**config.mk**
```make
export PLATFORM = asap7
export DESIGN_NAME = clock_select_ctrl
export DESIGN_NICKNAME = d
export VERILOG_FILES = /design/src/rtl/clock_select_ctrl.sv
export SDC_FILE = /design/constraint.sdc
export NUM_CORES = 1
export LEC_CHECK = 0
export BUFFER_PORTS_ARGS = -buffer_cell BUFx3_ASAP7_75t_R
export CAP_MARGIN = 15
export CELL_PAD_IN_SITES_DETAIL_PLACEMENT = 0
export CELL_PAD_IN_SITES_GLOBAL_PLACEMENT = 1
export CORE_UTILIZATION = 25
export CORNER = TC
export DETAILED_ROUTE_END_ITERATION = 6
export PLACE_DENSITY = 0.59
export SLEW_MARGIN = 20
export SYNTH_ARGS = -nofsm -noshare
export SYNTH_HDL_FRONTEND = slang
export SYNTH_SLANG_ARGS = --single-unit
```
**constraint.sdc**
```tcl
# times in ps, capacitances in fF
create_clock -name CLK -period 330 [get_ports CLK]
set_input_delay 33 -clock CLK [delete_from_list [all_inputs] [get_ports CLK]]
set_output_delay 33 -clock CLK [all_outputs]
set_load 0.5 [all_outputs]
```
**src/rtl/clock_select_ctrl.sv**
```systemverilog
// Clock-switch sequencer: drains downstream logic, strobes a glitch-free
// clock selector, then waits for the selector's reset pulse to complete.
module clock_select_ctrl #(
    parameter int unsigned TIMEOUT        = 255,
    parameter logic        OUT_RST_ACTIVE = 1'b0
) (
    input  logic CLK,
    input  logic RST,
    input  logic REQ_VALID,
    input  logic REQ_SEL,
    output logic REQ_READY,
    output logic DRAIN_REQ,
    input  logic DRAIN_DONE,
    output logic SELECT,
    output logic SELECT_ENABLE,
    input  logic SEL_RST,
    output logic CUR_SEL,
    output logic DONE,
    output logic ERR
);

    localparam int unsigned CW = (TIMEOUT < 2) ? 1 : $clog2(TIMEOUT + 1);
    localparam int unsigned LIM = (TIMEOUT > 0) ? TIMEOUT - 1 : 0;
    localparam logic [CW-1:0] CNT_MAX = CW'(TIMEOUT);
    localparam logic [CW-1:0] CNT_LIM = CW'(LIM);

    localparam logic [2:0] IDLE         = 3'd0;
    localparam logic [2:0] DRAIN        = 3'd1;
    localparam logic [2:0] SWITCH       = 3'd2;
    localparam logic [2:0] WAIT_ASSERT  = 3'd3;
    localparam logic [2:0] WAIT_RELEASE = 3'd4;
    localparam logic [2:0] FINISH       = 3'd5;

    logic [2:0]    state;
    logic [2:0]    next_state;
    logic          target;
    logic          select_q;
    logic          cur_sel_q;
    logic          err_q;
    logic [CW-1:0] cnt;
    logic [1:0]    sync;
    logic          rst_seen;
    logic          in_wait;
    logic          at_lim;
    logic          accept;
    logic          timeout;

    assign rst_seen = (sync[1] == OUT_RST_ACTIVE);
    assign in_wait  = (state == WAIT_ASSERT) || (state == WAIT_RELEASE);
    // Counter reaches TIMEOUT on the edge that ends a cycle spent at LIM or above.
    assign at_lim   = (cnt >= CNT_LIM);
    assign accept   = REQ_VALID && (state == IDLE);

    // A pending wait-state transition always takes priority over the timeout.
    assign timeout = at_lim &&
                     (((state == WAIT_ASSERT) && !rst_seen) ||
                      ((state == WAIT_RELEASE) && rst_seen));

    assign REQ_READY     = (state == IDLE) && !RST;
    assign DRAIN_REQ     = (state == DRAIN) || (state == SWITCH) || in_wait;
    assign SELECT_ENABLE = (state == SWITCH);
    assign SELECT        = select_q;
    assign CUR_SEL       = cur_sel_q;
    assign DONE          = (state == FINISH);
    assign ERR           = err_q;

    // Two-flop synchronizer for the selector's asynchronous reset output.
    always_ff @(posedge CLK or posedge RST) begin
        if (RST) begin
            sync <= {2{~OUT_RST_ACTIVE}};
        end else begin
            sync <= {sync[0], SEL_RST};
        end
    end

    // Next-state decode for the switch sequence.
    always_comb begin
        next_state = state;
        unique case (state)
            IDLE: begin
                if (REQ_VALID) begin
                    next_state = (REQ_SEL == cur_sel_q) ? FINISH : DRAIN;
                end
            end
            DRAIN: begin
                if (DRAIN_DONE) begin
                    next_state = SWITCH;
                end
            end
            SWITCH: begin
                next_state = WAIT_ASSERT;
            end
            WAIT_ASSERT: begin
                if (rst_seen) begin
                    next_state = WAIT_RELEASE;
                end else if (at_lim) begin
                    next_state = FINISH;
                end
            end
            WAIT_RELEASE: begin
                if (!rst_seen || at_lim) begin
                    next_state = FINISH;
                end
            end
            FINISH: begin
                next_state = IDLE;
            end
            default: begin
                next_state = IDLE;
            end
        endcase
    end

    // State register.
    always_ff @(posedge CLK or posedge RST) begin
        if (RST) begin
            state <= IDLE;
        end else begin
            state <= next_state;
        end
    end

    // Target capture and selector drive; SELECT holds its last strobed value.
    always_ff @(posedge CLK or posedge RST) begin
        if (RST) begin
            target   <= 1'b0;
            select_q <= 1'b0;
        end else begin
            if (accept) begin
                target <= REQ_SEL;
            end
            if ((state == DRAIN) && DRAIN_DONE) begin
                select_q <= target;
            end
        end
    end

    // Saturating wait counter, cleared as the sequence enters WAIT_ASSERT.
    always_ff @(posedge CLK or posedge RST) begin
        if (RST) begin
            cnt <= '0;
        end else if (state == SWITCH) begin
            cnt <= '0;
        end else if (in_wait && (cnt != CNT_MAX)) begin
            cnt <= cnt + CW'(1);
        end
    end

    // Sticky error flag and committed selection; an aborted switch keeps CUR_SEL.
    always_ff @(posedge CLK or posedge RST) begin
        if (RST) begin
            err_q     <= 1'b0;
            cur_sel_q <= 1'b0;
        end else begin
            if (accept) begin
                err_q <= 1'b0;
            end else if (timeout) begin
                err_q <= 1'b1;
            end
            if ((state == FINISH) && !err_q) begin
                cur_sel_q <= target;
            end
        end
    end

endmodule

```
* Word-level counts from Yosys, hierarchy flattened
Index checks and enable logic that the tools add are counted.
** Operators by class
- Add/subtract/negate cells :: 1
- Order comparisons :: 1
- Eq/ne operators :: 11
- Mux-type cells :: 11
- Bitwise gates (word level) :: 1
- Reductions and logical operators :: 19
** Operators with widths (number)
- $mux 3 :: 6
- $mux 8 :: 2
- $pmux 3 s5 :: 1
- $add 8x1->8 const B :: 1
- $ge 8x8->1 const B :: 1
- $logic_and 1x1->1 :: 8
- $ne 8x8->1 const B :: 1
- $eq 3x2->1 const B :: 2
- $eq 3x3->1 const B :: 2
- $logic_or 1x1->1 :: 5
- $ne 2x2->1 const B :: 2
- $reduce_and 4->1 :: 1
- $reduce_bool 2->1 :: 2
- $eq 3x1->1 const B :: 1
- $logic_not 3->1 :: 1
- $ne 3x3->1 const B :: 1
- $logic_not 1->1 :: 2
- $mux 1 :: 2
- $ne 2x1->1 const B :: 1
- $eq 1x1->1 :: 1
- $not 1->1 :: 1
** Word-level totals
- Register bits after elaboration :: 17
- Output and inout port bits :: 7
- Logic and storage cells :: 51

* Longest topological paths before layout
Gate-level depths: netlist (run 1).
- Word-level depth :: 6
- Mapped depth :: 6

* Least setup slack after synthesis (run 1)
OpenSTA, ideal clock, no wires.
- Kind :: reg-to-reg
- Start point :: register cnt[5]
- End point :: register cnt[1]
- Setup time :: 18.5 ps
- Data arrival time :: 226.4 ps
- Data required time :: 311.5 ps
- Slack :: 85.1 ps
- Cell stages (with the launch flop) :: 6
- Path buffers :: 0
- Cell sequence :: DFFASRHQNx1 -> OR4x1 -> OR2x2 -> OA211x2 -> XNOR2x1 -> AND2x4
** Between the ends
- Word-level cells in the longest chain between the ends :: 3
** Ends and longest elaborated chain
- start, declared :: line 40 : logic [CW-1:0] cnt;
- start signal, assigned :: line 145 : cnt <= cnt + CW'(1);
- $ne 8x8->1 :: line 144 : end else if (in_wait && (cnt != CNT_MAX)) begin
- $logic_and 1x1->1 :: line 144
- $reduce_bool 2->1 (no line)
Every way passes these cells.
A chain may end at the register's enable or synchronous reset.

* Worst setup path in the final report (run 1)
- Start point :: register state[1]
- End point :: output port SELECT_ENABLE
** Between the ends
- Word-level cells in the longest chain between the ends :: 1
** Ends and longest elaborated chain
- start, declared :: line 34 : logic [2:0] state;
- start signal, assigned :: line 119 : state <= next_state;
- $eq 3x2->1 :: line 61 : assign SELECT_ENABLE = (state == SWITCH);
- end, declared :: line 15 : output logic SELECT_ENABLE,
Every way passes these cells.

==> out/qor.txt, run 1 <==
gr ovfl total = 0
DRC Markers = 0
core box area = 57.6 um2
CP Max Fanout = 9
Die X = 9.69 um
final WL = 272 um
Worst EP required = 297 ps
M2 Wirelength = 113 um
Ports = 13
Slew Viols, Final = 0
full die area = 93.9 um2
average wire per standard cell = 1.43 um
first drt pass iteration count = 2
Setup TNS = 0 ps
Setup crit end = SELECT_ENABLE
largest cells by area after synthesis = DFFASRHQNx1 (44%), OA21x2 (5.5%), AOI21x1 (3.9%)
WL M4 = 13 um
Synth Flop Type = DFFASRHQNx1
CTS Buf Count = 3
M3 wire len = 140 um
clock-pin slew on the worst setup and hold paths = 32 ps
die height = 9.69 um
Starting Density = 25.7%
delay-heaviest family, CP = flip-flops
Post-DRT Antenna Nets = 0
register area share after synthesis = 43.6%
crit-path cells = INVx1 > AND3x1 > BUFx3
share of the synthesized area in the top cell type = 43.6%
Setup-failing EPs final = 0
Startpoint Class = flop
Worst Skew = 3.88 ps
Fin. Hold Viols = 0
Clock Latency Late Sink = 45 ps
Hold WC Path Type = input pin to async pin
DP HPWL = 209 um
Pleak = 12.2 nW
Slew @ Worst Pin = 84.1 ps
Ys Warns = 1
post-synthesis async set-or-reset flop share = 100%
largest net degree at the start of global routing = 19
RR Startpoint = state[1]$_DFFE_PP0P_
Buf+Inv Stages, Crit Path = 2
share of layout cells above drive strength 1 = 33.6%
syn_area_per_cell = 0.142 um2
Setup CP Type = flop to output pin
Final min period = 292 ps
clk sink count = 17
Diodes inserted = 0
worst reg2reg endpoint = cnt[7]$_DFFE_PP0P_
peak supply drop = 2.18 mV
Final #Nets = 141
Rel. slew slack = 73.7%
initial DRC count = 14
P&R area growth vs syn = 22.8%
CTS root buf = BUFx2
vias in the first global route = 988
Tcrit/Tclk final = 88.6%
synthesized instance count = 104
biggest area consumer among synthesized cells = DFFASRHQNx1
Resized cells post-CTS = 0
I/O Buffers = 12
first-pass GRT wire length = 445 um
Worst Setup SP = state[1]$_DFFE_PP0P_
routed via count = 971
CTS tree = built
RSZ-0062 raised after global routing = no
slowest stage cell, crit path = DFFASRHQNx1
fmax = 3420 MHz
synth unique cells = 32
WP data arrival = 259 ps
outcome = complete, no violations
FF+latch count, synth = 17
H-tree depth = 1
Reg2Reg Depth = 5
Post-Syn Area = 14.8 um2
Worst R2R Setup Slack = 60 ps
MaxCap Viol Count = 0
Power, Total = 0.262 mW
Pwr Density = 14400 mW/mm2
routed vias/inst = 5.11
Final GP Congestion = 0.490
largest buffer count on any clock path = 2
Setup crit end kind = output pin
Critical Path Stages = 3
slowest stage delay, CP = 92 ps
Site Rows = 28
commonest cells after routing, fill and taps aside = DFFASRHQNx1 (17), TIEHIx1 (17), BUFx3 (13), INVx1 (12), OA21x2 (8)
total track usage = 3.70%
==> how the worst min path moves through the flow <==
stage,start,endpoint,cells past startpoint
2_1_floorplan,SEL_RST,sync[0]$_DFF_PP1_,0
3_3_place_gp,SEL_RST,sync[0]$_DFF_PP1_,1
3_5_place_dp,SEL_RST,sync[0]$_DFF_PP1_,1
4_1_cts,RST,cnt[1]$_DFFE_PP0P_,3
5_1_grt,RST,cnt[2]$_DFFE_PP0P_,3
6_report,RST,cnt[0]$_DFFE_PP0P_,3
==> per-stage QoR <==
step                util [%]  instances  cell area, um2  setup slack, ps  hold slack, ps
floorplan                  -        120            15.5             85.1            22.6
global placement        30.8        184            17.7             65.5            37.2
detailed placement      30.8        184            17.7             62.5            37.3
CTS                     31.5        190            18.2             36.6            5.83
global route            31.5        190            18.2             27.8            6.00
finish                  31.5        190            18.2             37.7            6.35
==> state kept, by name, indices dropped and copies added (netlist names) <==
name     count
CUR_SEL      1
ERR          1
SELECT       1
cnt          8
state        3
sync         2
target       1
==> metal layers <==
metal	up-vias	global-route usage (%)	part of all wire (%)
M3	25	7.84	51
M6	0	0	0
M1	392	-	-
M5	0	1.06	1.8
M7	-	0	0
M2	547	7.48	42
M4	7	1.56	4.8
==> layout make-up <==
cell class / instances / area, um2
flip-flops and latches: 17 / 6.44
clock buffers: 4 / 0.292
inverters: 14 / 0.642
fillers: 293 / 39.4
repair buffers: 15 / 1.28
tie cells: 17 / 0.744
well taps: 56 / 1.63
multi-input cells: 67 / 7.12
==> tightest hold or removal path: cells and delay by family <==
family,cells,cell delay [ps]
buffers and inverters,3,53
==> cells by family (layout without fill, tap and decap cells) <==
group | count (synthesis) | in the layout | share of synthesized area, %
AOI/OAI and AO/OA | 26 | 26 | 19.6
and+or+nand+nor | 38 | 38 | 25.1
other | 1 | 17 | 0.296
xor gates and xnor gates | 3 | 3 | 3.35
buffers and inverters | 19 | 33 | 7.99
DFF | 17 | 17 | 43.6
==> synth_stat cells (2+ instances only) <==
cell          n
OR4x1         4
OR2x2         4
OR3x1         5
INVx2         2
NOR2x1        5
AND2x2        4
AO21x1        5
AOI21x1       5
BUFx6f        2
AND3x1        5
BUFx3         2
AO32x1        2
OA21x2        8
AND4x1        2
DFFASRHQNx1  17
INVx1        12
OAI21x1       2
NAND2x1       4
==> what timing repair did <==
item	4_1_cts	5_1_grt
setup buffers	0	0
hold buffers	2	0
endpoints found under the hold margin	1	0
==> where the power goes <==
part	internal (mW)	switching, mW	leakage (nW)
Sequential	0.0725	0.0251	2.77
Clock	0.0124	0.0197	0.273
Combinational	0.0721	0.0601	9.17
Power figures use the tool's default switching activity.
==> run 2, diff against run 1 <==
==> constraint.sdc (replaced) <==
# times in ps, capacitances in fF
create_clock -name CLK -period 330 [get_ports CLK]
set_input_delay 66 -clock CLK [delete_from_list [all_inputs] [get_ports CLK]]
set_output_delay 66 -clock CLK [all_outputs]
set_load 0.5 [all_outputs]
==> run 2 against run 1 <==
Non-clock buffer count fell by 2. Register-to-register slack improved by 4 ps. Total power fell by 0.58%. First-iteration DRC count fell by 14%. Cell area fell by 0.80%. Critical path depth did not move. Combinational power barely moved. Worst hold slack improved by 11 ps. Via count fell by 0.10%. Flip-flop and latch count did not move. Largest power group unchanged.
==> out/qor.txt, run 2 (synthesis results as in run 1) <==
Worst Setup SP = state[1]$_DFFE_PP0P_
fmax = 3150 MHz (-8.0%)
H-tree depth = 1 (unchanged)
MaxCap Viol Count = 0 (unchanged)
Final min period = 318 ps (+25.6 ps)
Slew @ Worst Pin = 80.3 ps (-3.81 ps)
Sw Ratio = 39.8% (-0.23 points)
hold path startpoint = SEL_RST
I/O Buffers = 12 (unchanged)
Final Cell Area = 18.0 um2 (-0.80%)
clock share of power = 12.2% (about the same)
die height = 9.69 um (unchanged)
Setup TNS = 0 ps (unchanged)
max FFs per register = 8 (unchanged)
Ports = 13 (unchanged)
Resized cells post-CTS = 0 (unchanged)
CTS Buf Count = 3 (unchanged)
Setup-failing EPs final = 0 (unchanged)
Pleak = 12.1 nW (-1.1%)
DRC Markers = 0 (unchanged)
worst reg2reg endpoint = cnt[3]$_DFFE_PP0P_
CP Max Fanout = 9 (unchanged)
Worst Skew = 5.35 ps (+1.46 ps)
largest net degree at the start of global routing = 18 (-1)
Reg with most FFs = cnt
Site Rows = 28 (unchanged)
biggest regs = cnt: 8 flops, state: 3 flops, sync: 2 flops
Startpoint Class = flop
routed via count = 970 (-0.10%)
WP data arrival = 252 ps (-7 ps)
total track usage = 3.67% (-0.036 points)
Placed Area = 17.7 um2 (unchanged)
vias in the first global route = 937 (-5.2%)
Rel. slew slack = 74.9% (+1.2 points)
Final #Nets = 139 (-1.4%)
Reg power frac = 37.2% (about the same)
register area = 6.44 um2 (unchanged)
clock-pin slew on the worst setup and hold paths = 32 ps (about the same)
Post-DRT Antenna Nets = 0 (unchanged)
Clock Latency Late Sink = 46 ps (about the same)
Reg2Reg Depth = 5 (unchanged)
outcome = complete, no violations
Post-CTS Setup Inserts = 0 (unchanged)
P&R area growth vs syn = 21.8%
average wire per standard cell = 1.40 um (-2.3%)
core box area = 57.6 um2 (unchanged)
Final GP Congestion = 0.535 (+9.2%)
Slew Viols, Final = 0 (unchanged)
peak supply drop = 2.33 mV (+6.6%)
commonest cells after routing, fill and taps aside = DFFASRHQNx1 (17), TIEHIx1 (17), BUFx3 (13), INVx1 (12), OA21x2 (8)
RSZ-0062 raised after global routing = no
full die area = 93.9 um2 (unchanged)
Pwr Density = 14500 mW/mm2 (+0.23%)
final WL = 263 um (-3.3%)
first drt pass iteration count = 4 (+2)
Tcrit/Tclk final = 96.3% (+7.7 points)
CTS root buf = BUFx2
Worst R2R Setup Slack = 64 ps (+4 ps)
initial DRC count = 12 (-2)
Diodes inserted = 0 (unchanged)
routed vias/inst = 5.16 (+0.96%)
Setup CP Type = flop to output pin
Fin. Hold Viols = 0 (unchanged)
share of layout cells above drive strength 1 = 32.6% (-1.0 points)
Starting Density = 25.7% (unchanged)
Logic pwr share = 50.6% (about the same)
Setup crit end kind = output pin
area of the multi-input gates = 7.12 um2 (unchanged)
internal power = 0.157 mW (-0.21%)
NetSw = 0.104 mW (-1.1%)
CTS tree = built
first-pass GRT wire length = 445 um (unchanged)
Worst EP required = 264 ps (-33 ps)
RR Startpoint = state[1]$_DFFE_PP0P_
largest buffer count on any clock path = 2 (unchanged)
Fillers = 291 (-0.68%)
gr ovfl total = 0 (unchanged)
hold_buf cts = 0 (-2)
final core occ = 31.3% (-0.25 points)
Hold WC Path Type = input pin to flop
hold path depth = 1
worst hold endpoint = sync[0]$_DFF_PP1_
clk sink count = 17 (unchanged)
Die X = 9.69 um (unchanged)
DP HPWL = 205 um (-1.9%)
## run 2: cell types whose count changed in the layout (fill, tap and decap cells not counted), sizes merged
cell	previous run	this run
BUF	19	17
## run 2: layer usage
layer  track usage, %  vias to the layer above  wire length (um)
M7                  0                        -                 0
M6                  0                        0                 0
M5               1.01                        0                 7
M4               1.48                        9                15
M3               7.25                       35               128
M2               8.10                      537               112
M1                  -                      389                 -
## run 2: critical path, stage by stage (launching register included)
cell	delay (ps)
DFFASRHQNx1	90
INVx1	35
AND3x1	52
BUFx3	28
## run 2: power groups by stage
stage / Clock, mW / Combinational [mW] / Sequential (mW)
floorplan: 0 / 0.127 / 0.0865
global placement: 0 / 0.133 / 0.0985
detailed placement: 0 / 0.131 / 0.0985
CTS: 0.0331 / 0.133 / 0.0967
global route: 0.0344 / 0.138 / 0.0985
finish: 0.0317 / 0.132 / 0.0968
## run 2: worst max path at each step
stage / cells past startpoint / end
global route: 3 / SELECT_ENABLE
CTS: 3 / SELECT_ENABLE
global placement: 3 / SELECT_ENABLE
floorplan: 5 / cnt[1]$_DFFE_PP0P_
detailed placement: 5 / cnt[7]$_DFFE_PP0P_
finish: 3 / SELECT_ENABLE
## run 2: layout make-up
type / instances / share of cell area, %
flip-flops and latches: 17 / 35.8
clock buffers: 4 / 1.62
repair buffers: 13 / 6.32
inverters: 14 / 3.56
tie cells: 17 / 4.13
well taps: 56 / 9.07
multi-input cells: 67 / 39.5
## run 2: through the flow
| step | power [mW] | hold slack (ps) | instances | worst slack (ps) |
|---|---|---|---|---|
| 4_1_cts | 0.262 | 15.0 | 188 | 10.0 |
| 3_5_place_dp | 0.230 | 47.4 | 184 | 67.1 |
| 5_1_grt | 0.271 | 13.3 | 188 | 0.924 |
| 6_report | 0.260 | 17.5 | 188 | 12.1 |
| 2_1_floorplan | 0.214 | 46.6 | 120 | 85.1 |
| 3_3_place_gp | 0.231 | 47.5 | 184 | 68.7 |
==> run 3, diff against run 2 <==
--- a/config.mk
+++ b/config.mk
@@ -5,6 +5,7 @@
 export SDC_FILE = /design/constraint.sdc
 export NUM_CORES = 1
 export LEC_CHECK = 0
+export ABC_AREA = 1
 export BUFFER_PORTS_ARGS = -buffer_cell BUFx3_ASAP7_75t_R
 export CAP_MARGIN = 15
 export CELL_PAD_IN_SITES_DETAIL_PLACEMENT = 0
==> run 3 against run 2 <==
Count of clock-buffer cells in the layout is the same. Setup slack gained 8.3 ps. Clock skew shrank 1.9 ps. Die area grew 13%. Non-clock buffer count grew 7. Worst hold slack lost 1.4 ps. Clock power shrank 2%.
==> out/qor.txt, run 3 <==
RSZ-0062 raised after global routing = no
commonest cells after routing, fill and taps aside = INVx1 (19), BUFx3 (19), NAND2x1 (18), DFFASRHQNx1 (17), TIEHIx1 (17)
Startpoint Class = flop
Setup CP Type = flop to output pin
Setup crit end kind = output pin
M3 wire len = 146 um (+14%)
P&R area growth vs syn = 25.1%
Ys Warns = 1 (unchanged)
RR Startpoint = state[1]$_DFFE_PP0P_
Post-Syn Area = 17.2 um2 (+16%)
core box area = 66.5 um2 (+16%)
first drt pass iteration count = 3 (-1)
CTS root buf = BUFx2
Post-CTS Setup Inserts = 5 (+5)
total track usage = 3.68% (+0.013 points)
Clock Latency Late Sink = 44 ps (about the same)
worst reg2reg endpoint = cnt[6]$_DFFE_PP0P_
gr ovfl total = 0 (unchanged)
Die X = 10.3 um (+6.1%)
synthesized instance count = 129 (+24%)
Pleak = 14.6 nW (+21%)
Final GP Congestion = 0.555 (+3.8%)
Setup-failing EPs final = 0 (unchanged)
Fillers = 323 (+11%)
die height = 10.3 um (+6.1%)
slowest stage delay, CP = 74 ps (-16 ps)
Rel. slew slack = 79.4% (+4.5 points)
routed vias/inst = 4.94 (-4.2%)
register area share after synthesis = 37.6% (-6.0 points)
most frequent cell after synthesis = INVx1
final WL = 296 um (+13%)
Site Rows = 30 (+7.1%)
Slew @ Worst Pin = 65.9 ps (-14.5 ps)
hold path startpoint = SEL_RST
outcome = complete, no violations
DRC Markers = 0 (unchanged)
fmax = 3230 MHz (+2.7%)
Post-DRT Antenna Nets = 0 (unchanged)
average wire per standard cell = 1.30 um (-6.8%)
Worst Skew = 3.43 ps (-1.92 ps)
Fin. Hold Viols = 0 (unchanged)
Placed Cells incl. Taps = 217 (+18%)
post-synthesis async set-or-reset flop share = 100% (unchanged)
synth unique cells = 24 (-25%)
biggest regs = cnt: 8 flops, state: 3 flops, sync: 2 flops
largest cells by area after synthesis = DFFASRHQNx1 (38%), NAND2x1 (9.2%), OAI21x1 (6.8%)
worst hold endpoint = sync[0]$_DFF_PP1_
Slew Viols, Final = 0 (unchanged)
max FFs per register = 8 (unchanged)
area of the multi-input gates = 9.39 um2 (+32%)
DP HPWL = 243 um (+18%)
I/O Buffers = 12 (unchanged)
first-pass GRT wire length = 507 um (+14%)
Final Non-Filler Cells = 227 (+21%)
peak supply drop = 2.75 mV (+18%)
CTS tree = built
Pwr Density = 15600 mW/mm2 (+8.2%)
H-tree depth = 1 (unchanged)
Diodes inserted = 0 (unchanged)
slowest stage cell, crit path = DFFASRHQNx1
share of layout cells above drive strength 1 = 28.7% (-3.8 points)
clk sink count = 17 (unchanged)
vias in the first global route = 1139 (+22%)
Worst R2R Setup Slack = 61 ps (-3 ps)
Tcrit/Tclk final = 93.8% (-2.5 points)
CTS Buf Count = 3 (unchanged)
syn_area_per_cell = 0.133 um2 (-6.4%)
clock-pin slew on the worst setup and hold paths = 30 ps (-3 ps)
M2 Wirelength = 129 um (+15%)
initial DRC count = 13 (+1)
post-route setup slack = 20.4 ps (+8.29 ps)
Power, Total = 0.336 mW (+29%)
post-place setup slack = 49.9 ps (-17.2 ps)
Reg2Reg Depth = 8 (+3)
Hold WC Path Type = input pin to flop
hold path depth = 1 (unchanged)
top post-synthesis cells by count = INVx1 (19), NAND2x1 (18), DFFASRHQNx1 (17), NOR2x1 (12), OAI21x1 (10)
full die area = 106 um2 (+13%)
biggest area consumer among synthesized cells = DFFASRHQNx1
Resized cells post-CTS = 0 (unchanged)
routed via count = 1122 (+16%)
Ports = 13 (unchanged)
register area = 6.44 um2 (unchanged)
largest buffer count on any clock path = 2 (unchanged)
MaxCap Viol Count = 0 (unchanged)
Reg with most FFs = cnt
share of the synthesized area in the top cell type = 37.6% (-6.0 points)
Starting Density = 25.8% (+0.13 points)
WP data arrival = 244 ps (-8 ps)
Final #Nets = 174 (+25%)
hold_buf cts = 0 (unchanged)
Worst EP required = 264 ps (about the same)
Synth Flop Type = DFFASRHQNx1
crit-path cells = INVx2 > AND3x1 > INVx1 > NAND2x1 > OR3x1 > BUFx3
Final min period = 310 ps (-8.29 ps)
FF+latch count, synth = 17 (unchanged)
WL M4 = 16 um (+6.7%)
largest net degree at the start of global routing = 18 (unchanged)
Setup TNS = 0 ps (unchanged)
CP Max Fanout = 4 (-5)
## run 3: where the power goes
group	switching, mW	leakage [nW]	internal [mW]
clock	0.0187	0.273	0.0124
sequential	0.0221	2.77	0.0750
combinational	0.118	11.6	0.0897
## run 3: kinds of logic after synthesis
logic type | synth area share [%]
AND/OR/NAND/NOR | 34.2
flip-flops | 37.6
buffers and inverters | 7.48
AO/OA/AOI/OAI | 17.6
other | 0.255
XOR/XNOR | 2.89
## run 3: cell type report
type | instances | area share (%)
tap | 60 | 8.15
sequential | 17 | 30.0
clock buffer | 4 | 1.36
timing repair buffer | 20 | 8.42
multi-input combinational | 87 | 43.7
inverter | 22 | 4.89
tie | 17 | 3.46
## run 3: worst max path at each step
| stage | depth (start not counted) | startpoint | endpoint | slack (ps) |
|---|---|---|---|---|
| final | 6 | state[1]$_DFFE_PP0P_ | DRAIN_REQ | 20 |
| after global routing | 6 | state[1]$_DFFE_PP0P_ | DRAIN_REQ | 8 |
| after CTS | 5 | state[2]$_DFFE_PP0P_ | DRAIN_REQ | 8 |
| after detailed placement | 5 | state[2]$_DFFE_PP0P_ | DRAIN_REQ | 50 |
| after global placement | 5 | state[2]$_DFFE_PP0P_ | DRAIN_REQ | 52 |
| after floorplan | 6 | state[1]$_DFFE_PP0P_ | DRAIN_REQ | 64 |
## run 3: critical path: cells and delay by family, from the launching register on
family,cells,cell delay (ps)
DFF,1,74
and+or+nand+nor,3,70
buffers and inverters,3,54
## run 3: routing by layer
layer	vias up	GRT usage, %	share of wire, %
M6	0	0	0
M1	463	-	-
M2	619	8.00	44
M3	34	7.58	49
M5	0	0.779	1.0
M4	6	1.46	5.4
M7	-	0	0
## run 3: metrics by stage
| step | util, % | cell area, um2 | hold WS [ps] |
|---|---|---|---|
| 2_1_floorplan | - | 17.9 | 46.6 |
| 3_3_place_gp | 31.0 | 20.6 | 48.3 |
| 3_5_place_dp | 31.0 | 20.6 | 48.3 |
| 4_1_cts | 32.1 | 21.3 | 13.9 |
| 5_1_grt | 32.3 | 21.5 | 11.2 |
| 6_report | 32.3 | 21.5 | 16.2 |
